This design was run with modified .lib files in place of the original ASAP7 PDK's. Gate delays, capacitances and power were changed (see the excerpt below), so these are not the results of the original ASAP7. The PDK's .lef, .gds and wire RC files are unchanged.

==> src/rtl/prm_chk_pkg.sv <==
// Shared types and constants for the PRM edge-check sequencer.
package prm_chk_pkg;

   localparam int CODE_W    = 15;
   localparam int RES_W_DEF = 32;

   typedef enum logic [2:0] {
      IDLE,
      FETCH,
      WAIT,
      EVAL,
      EMIT,
      DONE
   } state_e;

endpackage

==> src/rtl/prm_edge_res_packer.sv <==
// Packs per-edge mask bits into result words and presents them on a valid/ready port.
module prm_edge_res_packer
   import prm_chk_pkg::*;
#(
   parameter int RES_W = RES_W_DEF
) (
   input  logic             clk,
   input  logic             rst_n,
   input  logic             clr_i,
   input  logic             wr_i,
   input  logic             bit_i,
   input  logic             last_i,
   output logic             full_o,
   input  logic             res_ready_i,
   output logic             res_valid_o,
   output logic [RES_W-1:0] res_word_o,
   output logic             res_last_o
);

   localparam int BW = $clog2(RES_W);

   logic [BW-1:0]    bidx_q, bidx_d;
   logic [RES_W-1:0] word_q, word_d;
   logic             valid_q, valid_d;
   logic             last_q, last_d;
   logic             flush;

   // full_o depends only on state so the sequencer can pick EMIT without a comb loop
   assign full_o = (bidx_q == BW'(RES_W - 1));
   assign flush  = wr_i && (full_o || last_i);

   always_comb begin
      bidx_d  = bidx_q;
      word_d  = word_q;
      valid_d = valid_q;
      last_d  = last_q;
      if (clr_i) begin
         bidx_d  = '0;
         word_d  = '0;
         valid_d = 1'b0;
         last_d  = 1'b0;
      end else begin
         if (valid_q && res_ready_i) begin
            valid_d = 1'b0;
            last_d  = 1'b0;
            word_d  = '0;
         end
         if (wr_i) begin
            word_d[bidx_q] = bit_i;
            bidx_d         = flush ? '0 : bidx_q + BW'(1);
            if (flush) begin
               valid_d = 1'b1;
               last_d  = last_i;
            end
         end
      end
   end

   always_ff @(posedge clk or negedge rst_n) begin
      if (!rst_n) begin
         bidx_q  <= '0;
         word_q  <= '0;
         valid_q <= 1'b0;
         last_q  <= 1'b0;
      end else begin
         bidx_q  <= bidx_d;
         word_q  <= word_d;
         valid_q <= valid_d;
         last_q  <= last_d;
      end
   end

   assign res_valid_o = valid_q;
   assign res_word_o  = word_q;
   assign res_last_o  = last_q;

endmodule

==> src/rtl/prm_edge_chk_sched.sv <==
// Sweeps a list of roadmap edges through the shared PRM edge checker and packs the masks.
// Define PRM_CHK_PIPE_EN to register chk_mask_i (two-cycle EVAL).
module prm_edge_chk_sched
   import prm_chk_pkg::*;
#(
   parameter int AW    = 10,
   parameter int CW    = 11,
   parameter int RES_W = RES_W_DEF
) (
   input  logic              clk,
   input  logic              rst_n,
   input  logic              start_i,
   input  logic [AW-1:0]     edge_base_i,
   input  logic [CW-1:0]     edge_cnt_i,
   output logic              busy_o,
   output logic              done_o,
   output logic [CW-1:0]     blocked_o,
   output logic              mem_req_o,
   output logic [AW-1:0]     mem_addr_o,
   input  logic              mem_gnt_i,
   input  logic              mem_rvalid_i,
   input  logic [CODE_W-1:0] mem_rdata_i,
   output logic [CODE_W-1:0] chk_code_o,
   input  logic              chk_mask_i,
   output logic              res_valid_o,
   input  logic              res_ready_i,
   output logic [RES_W-1:0]  res_word_o,
   output logic              res_last_o
);

   state_e            state_q, state_d;
   logic [AW-1:0]     base_q, base_d;
   logic [CW-1:0]     cnt_q, cnt_d;
   logic [CW-1:0]     idx_q, idx_d;
   logic [CW-1:0]     blocked_q, blocked_d;
   logic [CODE_W-1:0] code_q, code_d;
   logic              pk_clr, pk_wr, pk_full, mask_bit, eval_fire, last_edge;
`ifdef PRM_CHK_PIPE_EN
   logic              ph_q, ph_d;
   logic              mask_q, mask_d;
`endif

   assign last_edge = (idx_q == cnt_q - CW'(1));

   always_comb begin
      state_d   = state_q;
      base_d    = base_q;
      cnt_d     = cnt_q;
      idx_d     = idx_q;
      blocked_d = blocked_q;
      code_d    = code_q;
      pk_clr    = 1'b0;
      pk_wr     = 1'b0;
      eval_fire = 1'b0;
`ifdef PRM_CHK_PIPE_EN
      ph_d      = ph_q;
      mask_d    = mask_q;
      mask_bit  = mask_q;
`else
      mask_bit  = chk_mask_i;
`endif
      case (state_q)
         IDLE: begin
            if (start_i) begin
               base_d    = edge_base_i;
               cnt_d     = edge_cnt_i;
               idx_d     = '0;
               blocked_d = '0;
               pk_clr    = 1'b1;
               state_d   = (edge_cnt_i == '0) ? DONE : FETCH;
            end
         end
         FETCH: if (mem_gnt_i) state_d = WAIT;
         WAIT: begin
            if (mem_rvalid_i) begin
               code_d  = mem_rdata_i;
               state_d = EVAL;
            end
         end
         EVAL: begin
`ifdef PRM_CHK_PIPE_EN
            // first cycle drives the code and captures the mask, second cycle consumes it
            if (!ph_q) begin
               ph_d   = 1'b1;
               mask_d = chk_mask_i;
            end else begin
               ph_d      = 1'b0;
               eval_fire = 1'b1;
            end
`else
            eval_fire = 1'b1;
`endif
            if (eval_fire) begin
               pk_wr = 1'b1;
               if (mask_bit && (blocked_q != '1)) blocked_d = blocked_q + CW'(1);
               idx_d   = idx_q + CW'(1);
               state_d = (pk_full || last_edge) ? EMIT : FETCH;
            end
         end
         EMIT: begin
            if (res_valid_o && res_ready_i) state_d = res_last_o ? DONE : FETCH;
         end
         DONE:    state_d = IDLE;
         default: state_d = IDLE;
      endcase
   end

   always_ff @(posedge clk or negedge rst_n) begin
      if (!rst_n) begin
         state_q   <= IDLE;
         base_q    <= '0;
         cnt_q     <= '0;
         idx_q     <= '0;
         blocked_q <= '0;
         code_q    <= '0;
`ifdef PRM_CHK_PIPE_EN
         ph_q      <= 1'b0;
         mask_q    <= 1'b0;
`endif
      end else begin
         state_q   <= state_d;
         base_q    <= base_d;
         cnt_q     <= cnt_d;
         idx_q     <= idx_d;
         blocked_q <= blocked_d;
         code_q    <= code_d;
`ifdef PRM_CHK_PIPE_EN
         ph_q      <= ph_d;
         mask_q    <= mask_d;
`endif
      end
   end

   prm_edge_res_packer #(.RES_W(RES_W)) u_packer (
      .clk         (clk),
      .rst_n       (rst_n),
      .clr_i       (pk_clr),
      .wr_i        (pk_wr),
      .bit_i       (mask_bit),
      .last_i      (last_edge),
      .full_o      (pk_full),
      .res_ready_i (res_ready_i),
      .res_valid_o (res_valid_o),
      .res_word_o  (res_word_o),
      .res_last_o  (res_last_o)
   );

   assign busy_o     = (state_q == FETCH) || (state_q == WAIT) ||
                       (state_q == EVAL)  || (state_q == EMIT);
   assign done_o     = (state_q == DONE);
   assign mem_req_o  = (state_q == FETCH);
   assign mem_addr_o = base_q + idx_q[AW-1:0];
   assign chk_code_o = code_q;
   assign blocked_o  = blocked_q;

endmodule

==> config.mk <==
export PLATFORM = asap7
export DESIGN_NAME = prm_edge_chk_sched
export DESIGN_NICKNAME = d
export VERILOG_FILES = /design/src/rtl/prm_chk_pkg.sv /design/src/rtl/prm_edge_res_packer.sv /design/src/rtl/prm_edge_chk_sched.sv
export SDC_FILE = /design/constraint.sdc
export NUM_CORES = 1
export LEC_CHECK = 0
export ABC_AREA = 1
export BUFFER_PORTS_ARGS = -buffer_cell BUFx2_ASAP7_75t_R
export CAP_MARGIN = 10
export CORE_ASPECT_RATIO = 0.7
export CORE_MARGIN = 2
export CORE_UTILIZATION = 60
export CORNER = TC
export DETAILED_ROUTE_END_ITERATION = 8
export GPL_TIMING_DRIVEN = 0
export PLACE_DENSITY = 0.85
export SKIP_LAST_GASP = 1
export SLEW_MARGIN = 20
export SYNTH_ARGS = -nofsm -noshare
export SYNTH_HDL_FRONTEND = slang
export SYNTH_HIERARCHICAL = 1
export SYNTH_MINIMUM_KEEP_SIZE = 0
export SYNTH_SLANG_ARGS = --single-unit
export TC_NLDM_LIB_FILES = /design/modified/asap7sc7p5t_AO_RVT_TT_nldm_211120.lib /design/modified/asap7sc7p5t_INVBUF_RVT_TT_nldm_220122.lib /design/modified/asap7sc7p5t_OA_RVT_TT_nldm_211120.lib /design/modified/asap7sc7p5t_SIMPLE_RVT_TT_nldm_211120.lib /design/modified/asap7sc7p5t_SEQ_RVT_TT_nldm_220123.lib
==> constraint.sdc <==
# times in ps, capacitances in fF
create_clock -name clk -period 1252 [get_ports clk]
set_input_delay 250.4 -clock clk [delete_from_list [all_inputs] [get_ports clk]]
set_output_delay 250.4 -clock clk [all_outputs]
set_load 1 [all_outputs]
==> asap7_excerpts/config.mk <==
# Some lines of asap7/config.mk
# The design's config.mk overrides what is set with ?=.
export DONT_USE_CELLS          = *x1p*_ASAP7* *xp*_ASAP7*
export DONT_USE_CELLS          += SDF* ICG*
export PLACE_DENSITY ?= 0.60
export MIN_ROUTING_LAYER       ?= M2
export MIN_CLK_ROUTING_LAYER   ?= M4
export MAX_ROUTING_LAYER       ?= M7
==> asap7_excerpts/tech.lef <==
# Some lines of asap7/lef/asap7_tech_1x_201209.lef
LAYER M2
  TYPE ROUTING ;
  DIRECTION HORIZONTAL ;
  WIDTH 0.018 ;
  PITCH 0.045 0.036 ;
END M2
LAYER M3
  TYPE ROUTING ;
  DIRECTION VERTICAL ;
  PITCH 0.036 ;
  WIDTH 0.018 ;
END M3
LAYER M4
  TYPE ROUTING ;
  DIRECTION HORIZONTAL ;
  PITCH 0.048 ;
  WIDTH 0.024 ;
END M4
LAYER M5
  TYPE ROUTING ;
  DIRECTION VERTICAL ;
  PITCH 0.048 ;
  WIDTH 0.024 ;
END M5
LAYER M6
  TYPE ROUTING ;
  DIRECTION HORIZONTAL ;
  PITCH 0.064 ;
  WIDTH 0.032 ;
END M6
LAYER M7
  TYPE ROUTING ;
  DIRECTION VERTICAL ;
  PITCH 0.064 ;
  WIDTH 0.032 ;
  TYPE ROUTING ;
  DIRECTION VERTICAL ;
END M7
# Some lines of asap7/lef/asap7sc7p5t_28_R_1x_220121a.lef
SITE asap7sc7p5t
  CLASS CORE ;
  SIZE 0.054 BY 0.270 ;
END asap7sc7p5t
==> asap7_excerpts/setRC.tcl <==
# Some lines of asap7/setRC.tcl
# kohm/um and fF/um, for estimates until the routed wires are extracted.
set_layer_rc -layer M2 -resistance 4.62311E-02 -capacitance 1.84542E-01
set_layer_rc -layer M3 -resistance 3.63251E-02 -capacitance 1.53955E-01
set_layer_rc -layer M4 -resistance 2.03083E-02 -capacitance 1.89434E-01
set_layer_rc -layer M5 -resistance 1.93005E-02 -capacitance 1.71593E-01
set_layer_rc -layer M6 -resistance 1.18619E-02 -capacitance 1.76146E-01
set_layer_rc -layer M7 -resistance 1.25311E-02 -capacitance 1.47030E-01
set_wire_rc -signal -resistance 3.23151E-02 -capacitance 1.73323E-01
set_wire_rc -clock -resistance 5.13971E-02 -capacitance 1.44549E-01
==> asap7_excerpts/modified/cells.lib <==
/* modified .lib: these are not the original PDK's values */
/* An excerpt, not the whole library; the values are the modified ones that the flow read. Cells:
   for some kinds of gate, the type with the most total area after synthesis of the first run. It
   also covers part of the worst setup path after layout of the first run. Some of that path's arcs
   have their delay table, with only the index points near the path's slews and loads. Of an arc's
   conditions, only those that set its delay on the path are kept. The other tables are samples, cut
   to their first index points. Units and nominal conditions, the same in each file, are given once.
   Other cells, attributes and tables are omitted. */
/* /design/modified/asap7sc7p5t_AO_RVT_TT_nldm_211120.lib (modified) */
library (asap7sc7p5t_AO_RVT_TT_nldm_211120) {
  delay_model : table_lookup;
  capacitive_load_unit (1,ff);
  leakage_power_unit : "1pW";
  time_unit : "1ps";
  voltage_unit : "1V";
  nom_voltage : 0.7;
  lu_table_template (delay_template_7x7_x1) {
    variable_1 : input_net_transition;
    variable_2 : total_output_net_capacitance;
  }
  cell (AO21x1_ASAP7_75t_R) {
    area : 0.08748;
    leakage_power () {
      value : 105.56;
    }
    pin (Y) {
      direction : output;
      function : "(A1 * A2) + (B)";
      max_capacitance : 46.08;
      timing () {
        related_pin : "A1";
        timing_sense : positive_unate;
        timing_type : combinational;
        cell_fall (delay_template_7x7_x1) {
          index_1 ("5, 10, 20, 40, 80");
          index_2 ("0.72, 1.44, 2.88");
          values ( \
            "24.6289, 28.4261, 34.9997", \
            "26.4606, 30.2628, 36.8487", \
            "30.5341, 34.3215, 40.9114", \
            "37.3995, 41.3159, 47.9952", \
            "46.7818, 50.864, 57.6541" \
          );
        }
      }
    }
    pin (A1) {
      direction : input;
      capacitance : 0.67835;
      rise_capacitance : 0.67835;
      fall_capacitance : 0.667924;
    }
    pin (A2) {
      direction : input;
      capacitance : 0.695424;
      rise_capacitance : 0.695424;
      fall_capacitance : 0.694924;
    }
    pin (B) {
      direction : input;
      capacitance : 0.696299;
      rise_capacitance : 0.688702;
      fall_capacitance : 0.696299;
    }
  }
}
/* /design/modified/asap7sc7p5t_INVBUF_RVT_TT_nldm_220122.lib (modified) */
library (asap7sc7p5t_INVBUF_RVT_TT_nldm_211120) {
  lu_table_template (delay_template_7x7_x1) {
    variable_1 : input_net_transition;
    variable_2 : total_output_net_capacitance;
  }
  cell (BUFx2_ASAP7_75t_R) {
    area : 0.0729;
    pin (Y) {
      direction : output;
      function : "A";
      max_capacitance : 92.16;
      timing () {
        related_pin : "A";
        timing_sense : positive_unate;
        timing_type : combinational;
        cell_fall (delay_template_7x7_x1) {
          index_1 ("10, 20");
          index_2 ("1.44, 2.88, 5.76");
          values ( \
            "36.6808, 42.269, 51.8483", \
            "43.3784, 48.8108, 58.2682" \
          );
        }
      }
    }
    pin (A) {
      direction : input;
      capacitance : 0.528936;
      rise_capacitance : 0.528936;
      fall_capacitance : 0.528888;
    }
  }
  cell (BUFx6f_ASAP7_75t_R) {
    area : 0.1458;
    leakage_power () {
      value : 356.067;
    }
    pin (Y) {
      direction : output;
      function : "A";
      max_capacitance : 184.32;
    }
    pin (A) {
      direction : input;
      capacitance : 1.19084;
      rise_capacitance : 1.18967;
      fall_capacitance : 1.19084;
    }
  }
  cell (INVx1_ASAP7_75t_R) {
    area : 0.04374;
    leakage_power () {
      value : 37.8575;
    }
    pin (Y) {
      direction : output;
      function : "!A";
      max_capacitance : 46.08;
      timing () {
        related_pin : "A";
        timing_sense : negative_unate;
        timing_type : combinational;
        cell_rise (delay_template_7x7_x1) {
          index_1 ("20, 40");
          index_2 ("0.72, 1.44");
          values ( \
            "11.8251, 15.574", \
            "16.0037, 21.1126" \
          );
        }
      }
    }
    pin (A) {
      direction : input;
      capacitance : 0.626127;
      rise_capacitance : 0.626127;
      fall_capacitance : 0.625843;
    }
  }
}
/* /design/modified/asap7sc7p5t_OA_RVT_TT_nldm_211120.lib (modified) */
library (asap7sc7p5t_OA_RVT_TT_nldm_211120) {
  lu_table_template (delay_template_7x7_x1) {
    variable_1 : input_net_transition;
    variable_2 : total_output_net_capacitance;
  }
  power_lut_template (power_template_7x7_x1) {
    variable_1 : input_transition_time;
    variable_2 : total_output_net_capacitance;
  }
  cell (OAI21x1_ASAP7_75t_R) {
    area : 0.11664;
    leakage_power () {
      value : 96.6586;
    }
    pin (Y) {
      direction : output;
      function : "(!A1 * !A2) + (!B)";
      max_capacitance : 46.08;
      internal_power () {
        related_pin : "B";
        when : "(!A1 * A2)";
        rise_power (power_template_7x7_x1) {
          index_1 ("5, 10, 20");
          index_2 ("0.72, 1.44");
          values ( \
            "0.367217, 0.371161", \
            "0.356521, 0.363664", \
            "0.351873, 0.35396" \
          );
        }
      }
    }
    pin (A1) {
      direction : input;
      capacitance : 1.24589;
      rise_capacitance : 1.24589;
      fall_capacitance : 1.2287;
    }
    pin (A2) {
      direction : input;
      capacitance : 1.0668;
      rise_capacitance : 1.0668;
      fall_capacitance : 1.06671;
    }
    pin (B) {
      direction : input;
      capacitance : 1.40077;
      rise_capacitance : 1.39838;
      fall_capacitance : 1.40077;
    }
  }
  cell (OAI22x1_ASAP7_75t_R) {
    area : 0.1458;
    pin (Y) {
      direction : output;
      function : "(!A1 * !A2) + (!B1 * !B2)";
      max_capacitance : 46.08;
      timing () {
        related_pin : "A1";
        timing_sense : negative_unate;
        timing_type : combinational;
        when : "(!A2 * B1 * !B2)";
        cell_fall (delay_template_7x7_x1) {
          index_1 ("5, 10, 20");
          index_2 ("1.44, 2.88, 5.76");
          values ( \
            "12.4274, 16.9894, 26.0329", \
            "14.1727, 18.8626, 27.8497", \
            "17.8071, 22.4512, 31.487" \
          );
        }
      }
    }
    pin (A1) {
      direction : input;
      capacitance : 1.1987;
      rise_capacitance : 1.18073;
      fall_capacitance : 1.1987;
    }
    pin (A2) {
      direction : input;
      capacitance : 1.35318;
      rise_capacitance : 1.35318;
      fall_capacitance : 1.35104;
    }
    pin (B1) {
      direction : input;
      capacitance : 1.0962;
      rise_capacitance : 1.09432;
      fall_capacitance : 1.0962;
    }
    pin (B2) {
      direction : input;
      capacitance : 1.2564;
      rise_capacitance : 1.2564;
      fall_capacitance : 1.23906;
    }
  }
}
/* /design/modified/asap7sc7p5t_SIMPLE_RVT_TT_nldm_211120.lib (modified) */
library (asap7sc7p5t_SIMPLE_RVT_TT_nldm_211120) {
  lu_table_template (delay_template_7x7_x1) {
    variable_1 : input_net_transition;
    variable_2 : total_output_net_capacitance;
  }
  power_lut_template (power_template_7x7_x1) {
    variable_1 : input_transition_time;
    variable_2 : total_output_net_capacitance;
  }
  cell (AND3x1_ASAP7_75t_R) {
    area : 0.08748;
    leakage_power () {
      value : 59.4484;
    }
    pin (Y) {
      direction : output;
      function : "(A * B * C)";
      max_capacitance : 46.08;
      timing () {
        related_pin : "A";
        timing_sense : positive_unate;
        timing_type : combinational;
        cell_rise (delay_template_7x7_x1) {
          index_1 ("5, 10, 20");
          index_2 ("0.72, 1.44, 2.88");
          values ( \
            "24.0935, 28.2542, 35.3696", \
            "25.5189, 29.7316, 36.7653", \
            "28.6716, 32.7632, 39.8662" \
          );
        }
      }
      internal_power () {
        related_pin : "C";
        rise_power (power_template_7x7_x1) {
          index_1 ("5, 10");
          index_2 ("0.72, 1.44");
          values ( \
            "0.114418, 0.119409", \
            "0.110656, 0.115418" \
          );
        }
      }
    }
    pin (A) {
      direction : input;
      capacitance : 0.513087;
      rise_capacitance : 0.512519;
      fall_capacitance : 0.513087;
    }
    pin (B) {
      direction : input;
      capacitance : 0.481123;
      rise_capacitance : 0.481123;
      fall_capacitance : 0.470758;
    }
    pin (C) {
      direction : input;
      capacitance : 0.480492;
      rise_capacitance : 0.480492;
      fall_capacitance : 0.469171;
    }
  }
  cell (FAx1_ASAP7_75t_R) {
    area : 0.20412;
    leakage_power () {
      value : 169.751;
    }
    pin (CON) {
      direction : output;
      function : "(!A * !B) + (!A * !CI) + (!B * !CI)";
      max_capacitance : 46.08;
      timing () {
        related_pin : "CI";
        timing_sense : negative_unate;
        timing_type : combinational;
        when : "(!A * B)";
        cell_rise (delay_template_7x7_x1) {
          index_1 ("40, 80");
          index_2 ("0.72, 1.44");
          values ( \
            "57.7861, 69.7444", \
            "75.3442, 91.4538" \
          );
        }
      }
    }
    pin (SN) {
      direction : output;
      function : "(A * B * !CI) + (A * !B * CI) + (!A * B * CI) + (!A * !B * !CI)";
      max_capacitance : 46.08;
    }
    pin (A) {
      direction : input;
      capacitance : 2.101;
      rise_capacitance : 2.09678;
      fall_capacitance : 2.101;
    }
    pin (B) {
      direction : input;
      capacitance : 2.29622;
      rise_capacitance : 2.29524;
      fall_capacitance : 2.29622;
    }
    pin (CI) {
      direction : input;
      capacitance : 1.71863;
      rise_capacitance : 1.71614;
      fall_capacitance : 1.71863;
    }
  }
  cell (NAND2x1_ASAP7_75t_R) {
    area : 0.08748;
    leakage_power () {
      value : 81.1996;
    }
    pin (Y) {
      direction : output;
      function : "(!A) + (!B)";
      max_capacitance : 46.08;
    }
    pin (A) {
      direction : input;
      capacitance : 0.950576;
      rise_capacitance : 0.950576;
      fall_capacitance : 0.915812;
    }
    pin (B) {
      direction : input;
      capacitance : 0.950718;
      rise_capacitance : 0.949289;
      fall_capacitance : 0.950718;
    }
  }
  cell (NAND2x2_ASAP7_75t_R) {
    area : 0.1458;
    pin (Y) {
      direction : output;
      function : "(!A) + (!B)";
      max_capacitance : 92.16;
      timing () {
        related_pin : "A";
        timing_sense : negative_unate;
        timing_type : combinational;
        cell_rise (delay_template_7x7_x1) {
          index_1 ("40, 80");
          index_2 ("1.44, 2.88, 5.76");
          values ( \
            "39.626, 47.28, 60.001", \
            "54.0486, 64.854, 81.9926" \
          );
        }
      }
    }
    pin (A) {
      direction : input;
      capacitance : 1.84517;
      rise_capacitance : 1.84517;
      fall_capacitance : 1.77364;
    }
    pin (B) {
      direction : input;
      capacitance : 1.95794;
      rise_capacitance : 1.95661;
      fall_capacitance : 1.95794;
    }
  }
  cell (NOR2x1_ASAP7_75t_R) {
    area : 0.08748;
    leakage_power () {
      value : 50.8789;
    }
    pin (Y) {
      direction : output;
      function : "(!A * !B)";
      max_capacitance : 46.08;
      timing () {
        related_pin : "A";
        timing_sense : negative_unate;
        timing_type : combinational;
        cell_rise (delay_template_7x7_x1) {
          index_1 ("5, 10, 20");
          index_2 ("0.72, 1.44");
          values ( \
            "16.2383, 21.1471", \
            "18.869, 23.8165", \
            "23.0458, 28.5512" \
          );
        }
      }
    }
    pin (A) {
      direction : input;
      capacitance : 1.19162;
      rise_capacitance : 1.14685;
      fall_capacitance : 1.19162;
    }
    pin (B) {
      direction : input;
      capacitance : 1.21044;
      rise_capacitance : 1.21044;
      fall_capacitance : 1.2075;
    }
  }
  cell (OR2x2_ASAP7_75t_R) {
    area : 0.08748;
    leakage_power () {
      value : 69.0856;
    }
    pin (Y) {
      direction : output;
      function : "(A) + (B)";
      max_capacitance : 92.16;
      timing () {
        related_pin : "A";
        timing_sense : positive_unate;
        timing_type : combinational;
        cell_rise (delay_template_7x7_x1) {
          index_1 ("5, 10");
          index_2 ("1.44, 2.88");
          values ( \
            "23.1757, 27.4016", \
            "25.3855, 29.6314" \
          );
        }
      }
    }
    pin (A) {
      direction : input;
      capacitance : 0.526986;
      rise_capacitance : 0.515276;
      fall_capacitance : 0.526986;
    }
    pin (B) {
      direction : input;
      capacitance : 0.541595;
      rise_capacitance : 0.541595;
      fall_capacitance : 0.540341;
    }
  }
  cell (TIEHIx1_ASAP7_75t_R) {
    area : 0.04374;
    leakage_power () {
      value : 0.455953;
    }
    pin (H) {
      direction : output;
      function : "1";
    }
  }
  cell (XOR2x2_ASAP7_75t_R) {
    area : 0.16038;
    leakage_power () {
      value : 215.365;
    }
    pin (Y) {
      direction : output;
      function : "(A * !B) + (!A * B)";
      max_capacitance : 92.16;
      timing () {
        related_pin : "A";
        timing_sense : negative_unate;
        timing_type : combinational;
        when : "B";
        cell_fall (delay_template_7x7_x1) {
          index_1 ("10, 20, 40");
          index_2 ("1.44, 2.88");
          values ( \
            "50.1797, 55.6189", \
            "55.1998, 60.6165", \
            "62.3469, 67.7501" \
          );
        }
      }
    }
    pin (A) {
      direction : input;
      capacitance : 0.801128;
      rise_capacitance : 0.730058;
      fall_capacitance : 0.801128;
    }
    pin (B) {
      direction : input;
      capacitance : 0.845667;
      rise_capacitance : 0.845667;
      fall_capacitance : 0.838973;
    }
  }
}
/* /design/modified/asap7sc7p5t_SEQ_RVT_TT_nldm_220123.lib (modified) */
library (asap7sc7p5t_SEQ_RVT_TT_nldm_220123) {
  lu_table_template (delay_template_7x7) {
    variable_1 : input_net_transition;
    variable_2 : total_output_net_capacitance;
  }
  power_lut_template (passive_power_template_7x1) {
    variable_1 : input_transition_time;
  }
  cell (DFFASRHQNx1_ASAP7_75t_R) {
    area : 0.37908;
    leakage_power () {
      value : 233.73;
    }
    pin (QN) {
      direction : output;
      function : "IQN";
      max_capacitance : 46.08;
      timing () {
        related_pin : "CLK";
        timing_sense : non_unate;
        timing_type : rising_edge;
        cell_rise (delay_template_7x7) {
          index_1 ("40, 80, 160");
          index_2 ("2.88, 5.76");
          values ( \
            "127.879, 151.72", \
            "141.234, 165.075", \
            "159.375, 183.22" \
          );
        }
      }
    }
    pin (CLK) {
      direction : input;
      capacitance : 0.495302;
      rise_capacitance : 0.495302;
      fall_capacitance : 0.493373;
      internal_power () {
        when : "(!D * !RESETN * !SETN * !QN)";
        rise_power (passive_power_template_7x1) {
          index_1 ("5, 10, 20");
          values ( \
            "0.464604, 0.459548, 0.451057" \
          );
        }
      }
    }
    pin (D) {
      direction : input;
      capacitance : 0.600997;
      rise_capacitance : 0.600997;
      fall_capacitance : 0.597868;
    }
    pin (RESETN) {
      direction : input;
      capacitance : 0.791575;
      rise_capacitance : 0.791575;
      fall_capacitance : 0.788937;
    }
    pin (SETN) {
      direction : input;
      capacitance : 1.15501;
      rise_capacitance : 1.15265;
      fall_capacitance : 1.15501;
    }
    ff (IQN,IQNN) {
      clear : "!SETN";
      clocked_on : "CLK";
      next_state : "!D";
      preset : "!RESETN";
    }
  }
}
The following results are with the modified .lib, not the original.
# Word level (Yosys, flattened, before mapping)
# Cells that the tools add are included.
dict set report word_totals {
  romBits 0
  latchBits 0
  mem_bits_rw 0
  inputBits 43
  out_inout_bits 73
  mem_count 0
  ff_bits 100
}
dict set report op_classes {
  div_mod_pow 0
  n_eq_ne 13
  n_reduce_logical 17
  shifts 0
  n_addsub 5
  mux 33
  magnitude_cmp 2
  bitwise_logic 0
  mul 0
}
# operator n
set op_table {}
lappend op_table {{2-to-1 mux 32 bit} 4}
lappend op_table {{case mux 11 bit (2 select lines)} 2}
lappend op_table {{bitwise mux 32 bit} 1}
lappend op_table {{adder 11 x 1 -> 11 bit, second input constant} 2}
lappend op_table {{2-to-1 mux 11 bit} 2}
lappend op_table {{2-to-1 mux 3 bit} 7}
lappend op_table {{2-to-1 mux 5 bit} 3}
lappend op_table {{case mux 3 bit (5 select lines)} 1}
lappend op_table {{2-to-1 mux 1 bit} 12}
lappend op_table {{equality test 11 bit} 1}
lappend op_table {{zero test 11 bit} 1}
lappend op_table {{inequality test 11 bit, second input constant} 1}
lappend op_table {{subtractor 11 x 1 -> 11 bit, second input constant} 1}
lappend op_table {{adder 10 bit} 1}
lappend op_table {{equality test 3 x 2 -> 1 bit, second input constant} 2}
lappend op_table {{equality test 3 bit, second input constant} 2}
lappend op_table {{< comparator 5 x 6 -> 1 bit, second input constant} 1}
lappend op_table {{inequality test 2 bit, second input constant} 3}
lappend op_table {{AND reduction 2 bit} 3}
lappend op_table {{adder 5 x 1 -> 5 bit, second input constant} 1}
lappend op_table {{demux 1 bit (select 5 bit)} 1}
lappend op_table {{equality test 5 bit, second input constant} 1}
lappend op_table {{greater-or-equal comparator 5 x 1 -> 1 bit, second input constant} 1}
lappend op_table {{logical AND 1 bit} 4}
lappend op_table {{7 further kinds} 12}

# Logic depth before layout (Yosys ltp)
# Gate-level depths: netlist of the first run.
dict set report depth {
  ltp_word 7
  mapped_depth 14
}

# Hierarchy
# Netlist of the first run, hierarchy kept.
# module area_per_inst_um2 cells_per_inst n_inst
set modules_own_cells {}
lappend modules_own_cells {prm_edge_chk_sched 60.376 480 1}
lappend modules_own_cells {prm_edge_res_packer 37.806 309 1}

# Worst setup path before layout of the first run
# OpenSTA, ideal clock, no wires.
dict set report synth_path {
  path_kind {register to output}
  start {register idx_q[0]}
  end {output mem_addr_o[8]}
  t_arrival_ps 481.3
  stages_incl_launch_ff 13
  required_time_ps 1001.6
  setup_slack_ps 520.3
  cell_sequence {DFFASRHQNx1 > INVx1 > NAND2x2 > OAI21x1 > INVx1 > OAI22x1 > FAx1 > INVx1 > AO21x1 > OA21x2 > AO21x1 > OAI21x1 > XOR2x2}
}
dict set report synth_between {
  elab_chain_cells 1
}
# item line
set synth_rtl {}
lappend synth_rtl {{start, declared} prm_edge_chk_sched.sv:34} ;# logic [CW-1:0] idx_q, idx_d;
lappend synth_rtl {{start signal, assigned} prm_edge_chk_sched.sv:124} ;# idx_q <= idx_d;
lappend synth_rtl {{adder 10 bit} prm_edge_chk_sched.sv:152} ;# assign mem_addr_o = base_q + idx_q[AW-1:0];
lappend synth_rtl {{end, declared} prm_edge_chk_sched.sv:19} ;# output logic [AW-1:0] mem_addr_o,
# No other way between the ends.

# Worst setup path after layout of the first run
# Ends and elaborated chain as after synthesis.

# Cells and area after synthesis of the first run, for the excerpt's cell types
# cell_type n area_um2
set synth_cells_by_type {}
lappend synth_cells_by_type {DFFASRHQNx1 100 37.908}
lappend synth_cells_by_type {AND3x1 108 9.448}
lappend synth_cells_by_type {OAI21x1 77 8.981}
lappend synth_cells_by_type {INVx1 166 7.261}
lappend synth_cells_by_type {AO21x1 66 5.774}
lappend synth_cells_by_type {XOR2x2 22 3.528}
lappend synth_cells_by_type {BUFx6f 10 1.458}
lappend synth_cells_by_type {BUFx2 14 1.021}
lappend synth_cells_by_type {NOR2x1 11 0.962}
lappend synth_cells_by_type {NAND2x1 6 0.525}
lappend synth_cells_by_type {FAx1 2 0.408}
lappend synth_cells_by_type {OR2x2 4 0.350}
lappend synth_cells_by_type {NAND2x2 2 0.292}
lappend synth_cells_by_type {OAI22x1 1 0.146}
lappend synth_cells_by_type {TIEHIx1 2 0.087}
lappend synth_cells_by_type {{types not in the excerpt (26)} 198 20.033}
lappend synth_cells_by_type {{all cells} 789 98.182}

# Cell delays on the worst setup path of the routed design of the first run
# With extracted wires. A load is pins plus wire; the timer also models wire resistance, so a delay can differ from the table's value at that load.
dict set report layout_path_start {
  path_kind {register to output}
  launch_clock_arrival_ps 129.6
}
# cell_type arc edges input_wire_delay_ps in_slew_ps load_fF arc_delay_ps
set layout_path_arcs {}
lappend layout_path_arcs {DFFASRHQNx1 {CLK -> QN} {rise -> rise} 0.0 51.4 3.06 133.0}
lappend layout_path_arcs {INVx1 {A -> Y} {rise -> fall} 0.3 69.7 5.59 43.8}
lappend layout_path_arcs {NAND2x2 {A -> Y} {fall -> rise} 0.3 54.1 3.25 55.2}
lappend layout_path_arcs {OAI21x1 {B -> Y} {rise -> fall} 0.2 57.6 0.73 19.9}
lappend layout_path_arcs {INVx1 {A -> Y} {fall -> rise} 0.1 24.4 1.22 15.5}
lappend layout_path_arcs {OAI22x1 {A1 -> Y} {rise -> fall} 0.1 17.7 4.39 25.9}
lappend layout_path_arcs {FAx1 {CI -> CON} {fall -> rise} 1.1 53.3 0.85 65.9}
lappend layout_path_arcs {INVx1 {A -> Y} {rise -> fall} 0.1 88.7 1.85 27.8}
lappend layout_path_arcs {AO21x1 {A1 -> Y} {fall -> fall} 0.2 33.0 0.78 35.3}
lappend layout_path_arcs {OA21x2 {B -> Y} {fall -> fall} 0.1 13.3 1.86 22.8}
lappend layout_path_arcs {AO21x1 {A1 -> Y} {fall -> fall} 0.3 15.6 1.52 32.8}
lappend layout_path_arcs {OAI21x1 {B -> Y} {fall -> rise} 0.1 19.7 0.94 11.7}
lappend layout_path_arcs {XOR2x2 {A -> Y} {rise -> fall} 0.1 24.9 0.55 53.6}
lappend layout_path_arcs {BUFx2 {A -> Y} {fall -> fall} 0.0 16.0 1.16 39.6}
dict set report layout_path_end {
  t_arrival_ps 715.6
  required_time_ps 1001.6
  setup_slack_ps 286.0
}

The following results are with the modified .lib, not the original.
==> impl_metrics.py, run 1 <==
metrics = {
    "sta": {
        "rsz0062_at_grt": "false",
        "hold_violations": 0,
        "final.hold.worst_slack_ps": 89.0,
        "fin_crit_ps": 966,
        "fin_setup_tns_ps": 0,
        "max_slew_margin_pct": 64.7,
        "fin_crit_sh_pct": 77.2,
        "worst_pin_slew_ps": 113,
        "timing.fmax_mhz": 1040,
        "skew_ps": 9.49,
        "fin_ws_ps": 286,
        "setup_viol": 0,
        "slew_violations": 0,
    },
    "placement": {
        "dp_hpwl_mm": 1.69,
        "globalplace.congestion": 0.575,
        "placed_cells": 1082,
        "pre_cts_slack_ps": 440,
        "portBuffers": 115,
        "dpl_cell_area_um2": 114,
    },
    "final_layout": {
        "instances_no_fill": 1098,
        "fin_nets": 1060,
        "layout-drive-gt1-share_pct": 33.5,
        "area_growth_pct": 17.7,
        "final_cell_area_um2": 116,
        "fin_util_pct": 72.1,
        "fillCellCount": 943,
        "num_antenna_cells": 0,
    },
    "power": {
        "switchingPower_mw": 0.163,
        "p_int_mw": 0.341,
        "pwr-share-clk_pct": 11.3,
        "switching_share_pct": 32.3,
        "ir_drop_mv": 2.29,
        "p_leak_nw": 74.9,
        "p_comb_share_pct": 51.0,
        "powerDensity_nw_per_um2": 4360,
        "finalPower_mw": 0.504,
        "pwr-share-seq_pct": 37.7,
    },
    "min_path": {
        "hp-class": "flop to flop",
    },
    "detailed_routing": {
        "wl_m3_um": 878,
        "viasPerCell": 6.79,
        "wl_per_cell_um": 1.93,
        "drtIter0Drc": 124,
        "first_pass_iters": 4,
        "drcViolationCount": 0,
        "wl_mm": 2.12,
        "detailroute.via_count": 7460,
        "wl_m4_um": 352,
        "drt-m2-wl_um": 827,
        "top_layer": "M5",
        "drtAntennaViolNets": 0,
    },
    "clock_network": {
        "cts_root_buf": "BUFx4",
        "h-tree-depth": 3,
        "clk_path_buf_depth": 2,
        "clkSlewWorstSetupHoldPaths_ps": 55,
        "cts_tree": "done",
        "cts_setup_buffers": 0,
        "cts_made_buffers": 9,
        "clock-sinks": 100,
        "cts_resized": 0,
        "postCtsHoldBufs": 0,
        "clock_latency_ps": 132,
    },
    "floorplan": {
        "ios": 116,
        "die_w_um": 19.3,
        "rows": 39,
        "die_area_um2": 284,
        "die_height_um": 14.7,
        "start_util_pct": 61.2,
        "core_area_um2": 160,
    },
    "setup_path": {
        "worst_ep_arrival_time_ps": 716,
        "crit_type": "flop to output pin",
        "required_ps": 1002,
        "startpoint_type": "flop",
        "critPathMaxFanout": 6,
        "cp-end-kind": "output pin",
    },
    "logic_synthesis": {
        "synth_area_um2": 98.2,
        "synth-seq-area-share_pct": 38.6,
        "synth_largest_area_cell": "DFFASRHQNx1",
        "postSynthCellCount": 789,
        "syn_area_per_cell_um2": 0.124,
        "yosysWarningCount": 33,
        "ys_seq_elements": 100,
        "synth.most_common_cell": "INVx1",
        "dominantRegCellSynth": "DFFASRHQNx1",
        "yosys-top-cells-area": "DFFASRHQNx1 39%, AND3x1 9.6%, OAI21x1 9.1%",
        "synth.top_cells.by_count": "166 x INVx1, 108 x AND3x1, 100 x DFFASRHQNx1",
        "async_flop_share_pct": 100,
        "synth_cell_types": 41,
        "synth.top_cell.area_share_pct": 38.6,
    },
    "job": {
        "drv_cap": 0,
    },
    "global_routing": {
        "grt_pass1_vias": 6656,
        "grt_overflow_total": 0,
        "grt_use_total_pct": 9.11,
        "grt_max_degree": 37,
        "grt_pass1_wl_mm": 3.37,
    },
    "status": {
        "status": "finished clean",
    },
}
[routing by layer]
| layer | global-route usage (%) | up-vias |
|---|---|---|
| M7 | 0 | - |
| M6 | 0 | 0 |
| M4 | 4.29 | 66 |
| M2 | 23.1 | 3935 |
| M1 | - | 2856 |
| M3 | 15.9 | 603 |
| M5 | 1.82 | 0 |
[final timing paths]
kind / slack [ps] / depth (start not counted) / endpoint / startpoint
max: 286 / 13 / mem_addr_o[8] / idx_q[0]$_DFFE_PN0P_
min reg2reg: 89 / 1 / blocked_o[7]$_DFFE_PN0P_ / blocked_o[7]$_DFFE_PN0P_
max in group asynchronous: 1000 / 2 / u_packer/res_word_o[3]$_DFF_PN0_ / rst_n
min in group asynchronous: 102 / 1 / base_q[6]$_DFFE_PN0P_ / rst_n
max reg2reg: 596 / 10 / u_packer/res_word_o[2]$_DFF_PN0_ / state_q[1]$_DFFE_PN0P_
min: 89 / 1 / blocked_o[7]$_DFFE_PN0P_ / blocked_o[7]$_DFFE_PN0P_
[state kept, by name, indices dropped and copies added, names as in the netlist]
register,count
u_packer/res_word_o,32
chk_code_o,15
blocked_o,11
cnt_q,11
idx_q,11
base_q,10
u_packer/bidx_q,5
state_q,3
u_packer/res_last_o,1
u_packer/res_valid_o,1
[final cells by class]
| cell class | count | area, um2 | area share [%] |
|---|---|---|---|
| buffer | 34 | 4.29 | 3.71 |
| clock buffer | 13 | 1.34 | 1.16 |
| clock inverter | 3 | 0.233 | 0.202 |
| inverter | 192 | 8.79 | 7.61 |
| multi-input combinational | 461 | 47.1 | 40.8 |
| sequential | 100 | 37.9 | 32.8 |
| tap | 78 | 2.27 | 1.97 |
| tie | 100 | 4.37 | 3.79 |
| timing repair buffer | 117 | 9.24 | 8.00 |
[cells in the final DEF (no fill, tap or decap), types with 3 or more instances in the layout]
master / n
BUFx16f: 4
AND2x4: 3
AO21x1: 66
NAND2x1: 6
AOI21x1: 15
OA21x2: 36
BUFx2: 129
BUFx3: 4
OAI21x1: 77
BUFx4: 9
OR2x2: 4
DFFASRHQNx1: 100
NOR2x1: 11
XOR2x2: 22
AND3x1: 108
INVx2: 26
BUFx6f: 10
INVx1: 166
OR3x1: 4
AO32x1: 6
XNOR2x2: 5
TIEHIx1: 100
AND4x1: 7
AND2x2: 69
BUFx4f: 5
AO22x1: 4
[power by group through the flow]
stage | clock [mW] | combinational, mW | sequential, mW
2_1_floorplan | 0 | 0.211 | 0.193
3_3_place_gp | 0 | 0.254 | 0.195
3_5_place_dp | 0 | 0.257 | 0.195
4_1_cts | 0.0576 | 0.257 | 0.190
5_1_grt | 0.0604 | 0.268 | 0.192
6_report | 0.0571 | 0.257 | 0.190
[critical path, stage by stage (launching register included)]
cell	delay, ps
DFFASRHQNx1	133
INVx1	44
NAND2x2	55
OAI21x1	20
INVx1	16
OAI22x1	26
FAx1	66
INVx1	28
AO21x1	35
OA21x2	23
AO21x1	33
OAI21x1	12
XOR2x2	54
BUFx2	40
[kinds of logic (layout without fill, tap and decap cells)]
logic type / count (synthesis) / count (layout) / share of synthesized area (%)
xor gates and xnor gates: 28 / 28 / 4.59
other: 2 / 100 / 0.0891
DFF: 100 / 100 / 38.6
AOI/OAI and AO/OA: 210 / 210 / 22.7
and+or+nand+nor: 220 / 220 / 20.1
buffers and inverters: 226 / 359 / 13.3
adders and majority gates: 3 / 3 / 0.549
Power figures use the tool's default switching activity.
==> run 2: changes to the inputs <==
- CORE_UTILIZATION: 60 -> 58
- PLACE_DENSITY: 0.85 -> 0.82
- clock period: 1252 -> 913 ps (I/O delays scaled with it)
The following results are with the modified .lib, not the original.
==> run 2 against run 1 <==
Effect of this change: clock skew is 2.8 ps higher; wire length is 0.33% higher; clock power grew 39%; via count fell by 1.5%; setup slack worse by 240 ps; critical path type unchanged; combinational power rose by 38%; critical endpoint unchanged.
==> impl_metrics.py, run 2 (same netlist as run 1, synthesis figures left out) <==
metrics = {
    "status": {
        "status": "finished clean",
    },
    "setup_path": {
        "worst-path-buf-inv": 4,
        "cp.depth": 13,
        "crit_type": "flop to output pin",
        "critPathMaxFanout": 6,
        "worst_ep_arrival_time_ps": 689,
        "startpoint_type": "flop",
        "reg2reg_to": "u_packer/res_word_o[1]$_DFF_PN0_",
        "crit_path_cell_trace": "INVx1 -> NAND2x2 -> OAI21x1 -> INVx1 -> OAI22x1 -> FAx1 -> INVx1 -> AO21x1 -> OA21x2 -> AO21x1 -> OAI21x1 -> XOR2x2 -> BUFx2",
        "reg2regPathDepth": 10,
        "slowest_stage": "DFFASRHQNx1",
        "crit_family": "compound AO/OA/AOI/OAI gates",
        "required_ps": 730,
        "crit_path_start": "idx_q[0]$_DFFE_PN0P_",
        "max_stage_delay_ps": 130,
        "worstSetupEndpoint": "mem_addr_o[8]",
        "cp-end-kind": "output pin",
        "reg2reg_slack_ps": 252,
        "r2r_start": "state_q[1]$_DFFE_PN0P_",
        "crit_path_frequent_cell": "INVx1",
    },
    "clock_network": {
        "clk_path_buf_depth": 2,
        "clock-sinks": 100,
        "cts_tree": "done",
        "clock_latency_ps": 135,
        "postCtsHoldBufs": 0,
        "cts_root_buf": "BUFx4",
        "clkSlewWorstSetupHoldPaths_ps": 60,
        "h-tree-depth": 3,
        "cts_made_buffers": 9,
    },
    "global_routing": {
        "grt_pass1_vias": 6483,
        "grt_max_degree": 46,
        "grt_pass1_wl_mm": 3.36,
        "grt_overflow_total": 0,
        "grt_use_total_pct": 8.76,
    },
    "floorplan": {
        "die_area_um2": 291,
        "die_w_um": 19.6,
        "die_height_um": 14.9,
        "start_util_pct": 60.2,
        "core_area_um2": 163,
        "rows": 39,
        "ios": 116,
    },
    "placement": {
        "portBuffers": 115,
        "dpl_cell_area_um2": 114,
        "globalplace.congestion": 0.571,
        "placed_cells": 1082,
        "dp_hpwl_mm": 1.68,
        "pre_cts_slack_ps": 175,
    },
    "final_layout": {
        "final_cell_area_um2": 116,
        "layout_commonest_cell": "INVx1",
        "area_growth_pct": 18.0,
        "largest_register_ffs": 32,
        "layout-drive-gt1-share_pct": 33.7,
        "final_cell_mix": "166 x INVx1, 128 x BUFx2, 108 x AND3x1",
        "fin_nets": 1062,
        "instances_no_fill": 1100,
        "fillCellCount": 940,
        "num_antenna_cells": 0,
    },
    "power": {
        "finalPower_mw": 0.694,
        "ir_drop_mv": 3.30,
        "p_leak_nw": 75.4,
        "powerDensity_nw_per_um2": 5990,
    },
    "sta": {
        "max_slew_margin_pct": 63.1,
        "timing.fmax_mhz": 1150,
        "hold_violations": 0,
        "rsz0062_at_grt": "false",
        "fin_setup_tns_ps": 0,
        "fin_crit_sh_pct": 95.4,
        "slew_violations": 0,
        "fin_crit_ps": 871,
        "worst_pin_slew_ps": 118,
        "fin_ws_ps": 41.6,
        "skew_ps": 12.3,
        "setup_viol": 0,
    },
    "detailed_routing": {
        "drcViolationCount": 0,
        "drtAntennaViolNets": 0,
        "detailroute.via_count": 7349,
        "first_pass_iters": 4,
        "viasPerCell": 6.68,
        "drtIter0Drc": 158,
        "wl_mm": 2.13,
        "wl_per_cell_um": 1.93,
    },
    "min_path": {
        "hp-class": "input pin to async pin",
    },
    "job": {
        "drv_cap": 0,
    },
}
[run 2: report_power, final]
group / switching [mW] / internal [mW] / total (mW)
registers: 0.0246 / 0.236 / 0.260
clock network: 0.0472 / 0.0322 / 0.0794
logic: 0.154 / 0.200 / 0.354
[run 2: final cells by class]
type	count	area, um2	area share (%)
multi-input cells	461	47.1	40.7
repair buffers	119	9.54	8.23
clock inverters	5	0.423	0.365
inverters	192	8.79	7.59
clock buffers	11	1.15	0.994
flip-flops and latches	100	37.9	32.7
tie cells	100	4.37	3.78
plain buffers	34	4.29	3.70
well taps	78	2.27	1.96
[run 2: repair_timing]
action / 4_1_cts / 5_1_grt
endpoints found under the setup margin: 0 / 1
gates resized for setup: 0 / 0
setup buffers: 0 / 2
[run 2: routing by layer]
| layer | wire, um | global-route usage (%) | vias up |
|---|---|---|---|
| M1 | - | - | 2861 |
| M2 | 867 | 22.6 | 3902 |
| M3 | 882 | 14.5 | 524 |
| M4 | 322 | 4.51 | 62 |
| M5 | 55 | 1.87 | 0 |
| M6 | 0 | 0 | 0 |
| M7 | 0 | 0 | - |
[run 2: worst min-delay path by stage]
stage / depth (start not counted) / end
after floorplan: 1 / blocked_o[9]$_DFFE_PN0P_
after global placement: 1 / blocked_o[6]$_DFFE_PN0P_
after detailed placement: 1 / blocked_o[6]$_DFFE_PN0P_
after CTS: 1 / chk_code_o[12]$_DFFE_PN0P_
after global routing: 1 / chk_code_o[5]$_DFFE_PN0P_
final: 1 / chk_code_o[5]$_DFFE_PN0P_
[run 2: stage by stage]
stage          hold slack [ps]  util, %
2_1_floorplan             90.4        -
3_3_place_gp              92.1     69.3
3_5_place_dp              92.8     69.9
4_1_cts                   26.3     70.9
5_1_grt                   17.5     71.0
6_report                  25.4     71.0
==> run 3: changes to the inputs <==
- PLACE_DENSITY: 0.82 -> unset
- PLACE_DENSITY_LB_ADDON: unset -> 0.2
The following results are with the modified .lib, not the original.
==> run 3 against run 2 <==
Effect of this change: sequential power about the same; combinational power about the same; largest cell class unchanged; largest power group unchanged; non-clock buffer count decreased by 1; utilization decreased by 0.14 points; via count increased by 1.4%; final cell count decreased by 0.18%; first-iteration DRC count decreased by 24%; setup slack got worse by 9.1 ps; global-route usage decreased by 0.13 points; design area decreased by 0.20%; die area unchanged.
==> impl_metrics.py, run 3 (same netlist as run 1, synthesis figures left out) <==
metrics = {
    "status": {
        "status": "finished clean",
    },
    "detailed_routing": {
        "wl_per_cell_um": 1.93,
        "first_pass_iters": 3,
        "drtAntennaViolNets": 0,
        "drcViolationCount": 0,
        "viasPerCell": 6.79,
        "drtIter0Drc": 120,
        "wl_mm": 2.12,
        "detailroute.via_count": 7453,
    },
    "global_routing": {
        "grt_use_total_pct": 8.64,
        "grt_max_degree": 45,
        "grt_pass1_vias": 6579,
        "grt_pass1_wl_mm": 3.33,
        "grt_overflow_total": 0,
    },
    "placement": {
        "placed_cells": 1082,
        "portBuffers": 115,
        "dpl_cell_area_um2": 114,
        "dp_hpwl_mm": 1.68,
        "globalplace.congestion": 0.580,
    },
    "final_layout": {
        "seq_area_um2": 37.9,
        "final_cell_area_um2": 116,
        "area_growth_pct": 17.8,
        "largest_register_ffs": 32,
        "final_cell_mix": "165 x INVx1, 128 x BUFx2, 108 x AND3x1",
        "fillCellCount": 949,
        "fin_nets": 1061,
        "layout_commonest_cell": "INVx1",
        "num_antenna_cells": 0,
        "fin_util_pct": 70.8,
        "layout-drive-gt1-share_pct": 33.6,
        "instances_no_fill": 1098,
        "multiInputGateArea_um2": 47.1,
    },
    "job": {
        "drv_cap": 0,
    },
    "clock_network": {
        "clkSlewWorstSetupHoldPaths_ps": 57,
        "clock-sinks": 100,
        "postCtsHoldBufs": 0,
        "cts_made_buffers": 9,
        "cts_root_buf": "BUFx4",
        "clock_latency_ps": 133,
        "cts_tree": "done",
        "clk_path_buf_depth": 2,
        "h-tree-depth": 3,
    },
    "setup_path": {
        "worst_ep_arrival_time_ps": 698,
        "reg2reg_slack_ps": 253,
        "startpoint_type": "flop",
        "crit_type": "flop to output pin",
        "cp-end-kind": "output pin",
        "critPathMaxFanout": 6,
        "required_ps": 730,
    },
    "sta": {
        "rsz0062_at_grt": "false",
        "fin_setup_tns_ps": 0,
        "max_slew_margin_pct": 64.4,
        "skew_ps": 10.3,
        "slew_violations": 0,
        "hold_violations": 0,
        "fin_crit_ps": 880,
        "fin_crit_sh_pct": 96.4,
        "final.hold.worst_slack_ps": 25.8,
        "setup_viol": 0,
        "worst_pin_slew_ps": 114,
        "timing.fmax_mhz": 1140,
    },
    "min_path": {
        "hp-class": "input pin to async pin",
    },
    "floorplan": {
        "die_w_um": 19.6,
        "ios": 116,
        "die_height_um": 14.9,
        "core_area_um2": 163,
        "die_area_um2": 291,
        "rows": 39,
        "start_util_pct": 60.2,
    },
    "power": {
        "p_leak_nw": 75.1,
        "ir_drop_mv": 3.17,
        "powerDensity_nw_per_um2": 5940,
    },
}
## run 3: changes by cell type in the layout (fill, tap and decap cells not counted), sizes merged
cell  before  now
INV      197  198
BUF      164  161
## run 3: cell type report
type	count	area share (%)
Clock buffer	9	0.794
Inverter	192	7.62
Multi-Input combinational cell	461	40.7
Timing Repair Buffer	118	8.17
Tap cell	78	1.97
Sequential cell	100	32.8
Clock inverter	6	0.429
Buffer	34	3.71
Tie cell	100	3.78
## run 3: final timing paths
check | start | end | cells past startpoint
setup / recovery | idx_q[0]$_DFFE_PN0P_ | mem_addr_o[8] | 13
hold / removal | rst_n | chk_code_o[11]$_DFFE_PN0P_ | 1
setup reg to reg | state_q[1]$_DFFE_PN0P_ | u_packer/res_word_o[26]$_DFF_PN0_ | 10
hold reg to reg | blocked_o[8]$_DFFE_PN0P_ | blocked_o[8]$_DFFE_PN0P_ | 1
max in group asynchronous | rst_n | idx_q[8]$_DFFE_PN0P_ | 3
min in group clk | edge_base_i[9] | base_q[9]$_DFFE_PN0P_ | 2
## run 3: worst max-delay path, stage by stage, from the launching register on
cell,delay (ps)
DFFASRHQNx1,139
INVx2,36
NAND2x2,35
OAI21x1,15
INVx1,16
OAI22x1,31
FAx1,59
INVx1,30
AO21x1,28
OA21x2,28
AO21x1,29
OAI21x1,16
XOR2x2,65
BUFx2,38
## run 3: per-layer routing
metal / up-vias / GRT usage (%) / routed length, um
M5: 0 / 1.90 / 59
M4: 72 / 4.17 / 313
M2: 3965 / 21.5 / 832
M7: - / 0 / 0
M1: 2858 / - / -
M3: 558 / 15.1 / 914
M6: 0 / 0 / 0
## run 3: power by group
group,internal (mW),switching [mW]
logic,0.200,0.151
registers,0.236,0.0255
clock network,0.0281,0.0464
total,0.464,0.223
## run 3: what timing repair did
action                     4_1_cts  5_1_grt
setup buffers                    0        1
setup endpoints to repair        0        1
resized for setup                0        1
## run 3: through the flow
| stage | power [mW] | setup slack [ps] |
|---|---|---|
| after detailed placement | 0.618 | 170 |
| final | 0.687 | 32.5 |
| after global routing | 0.709 | 1.21 |
| after floorplan | 0.554 | 249 |
| after CTS | 0.687 | 9.32 |
| after global placement | 0.614 | 172 |
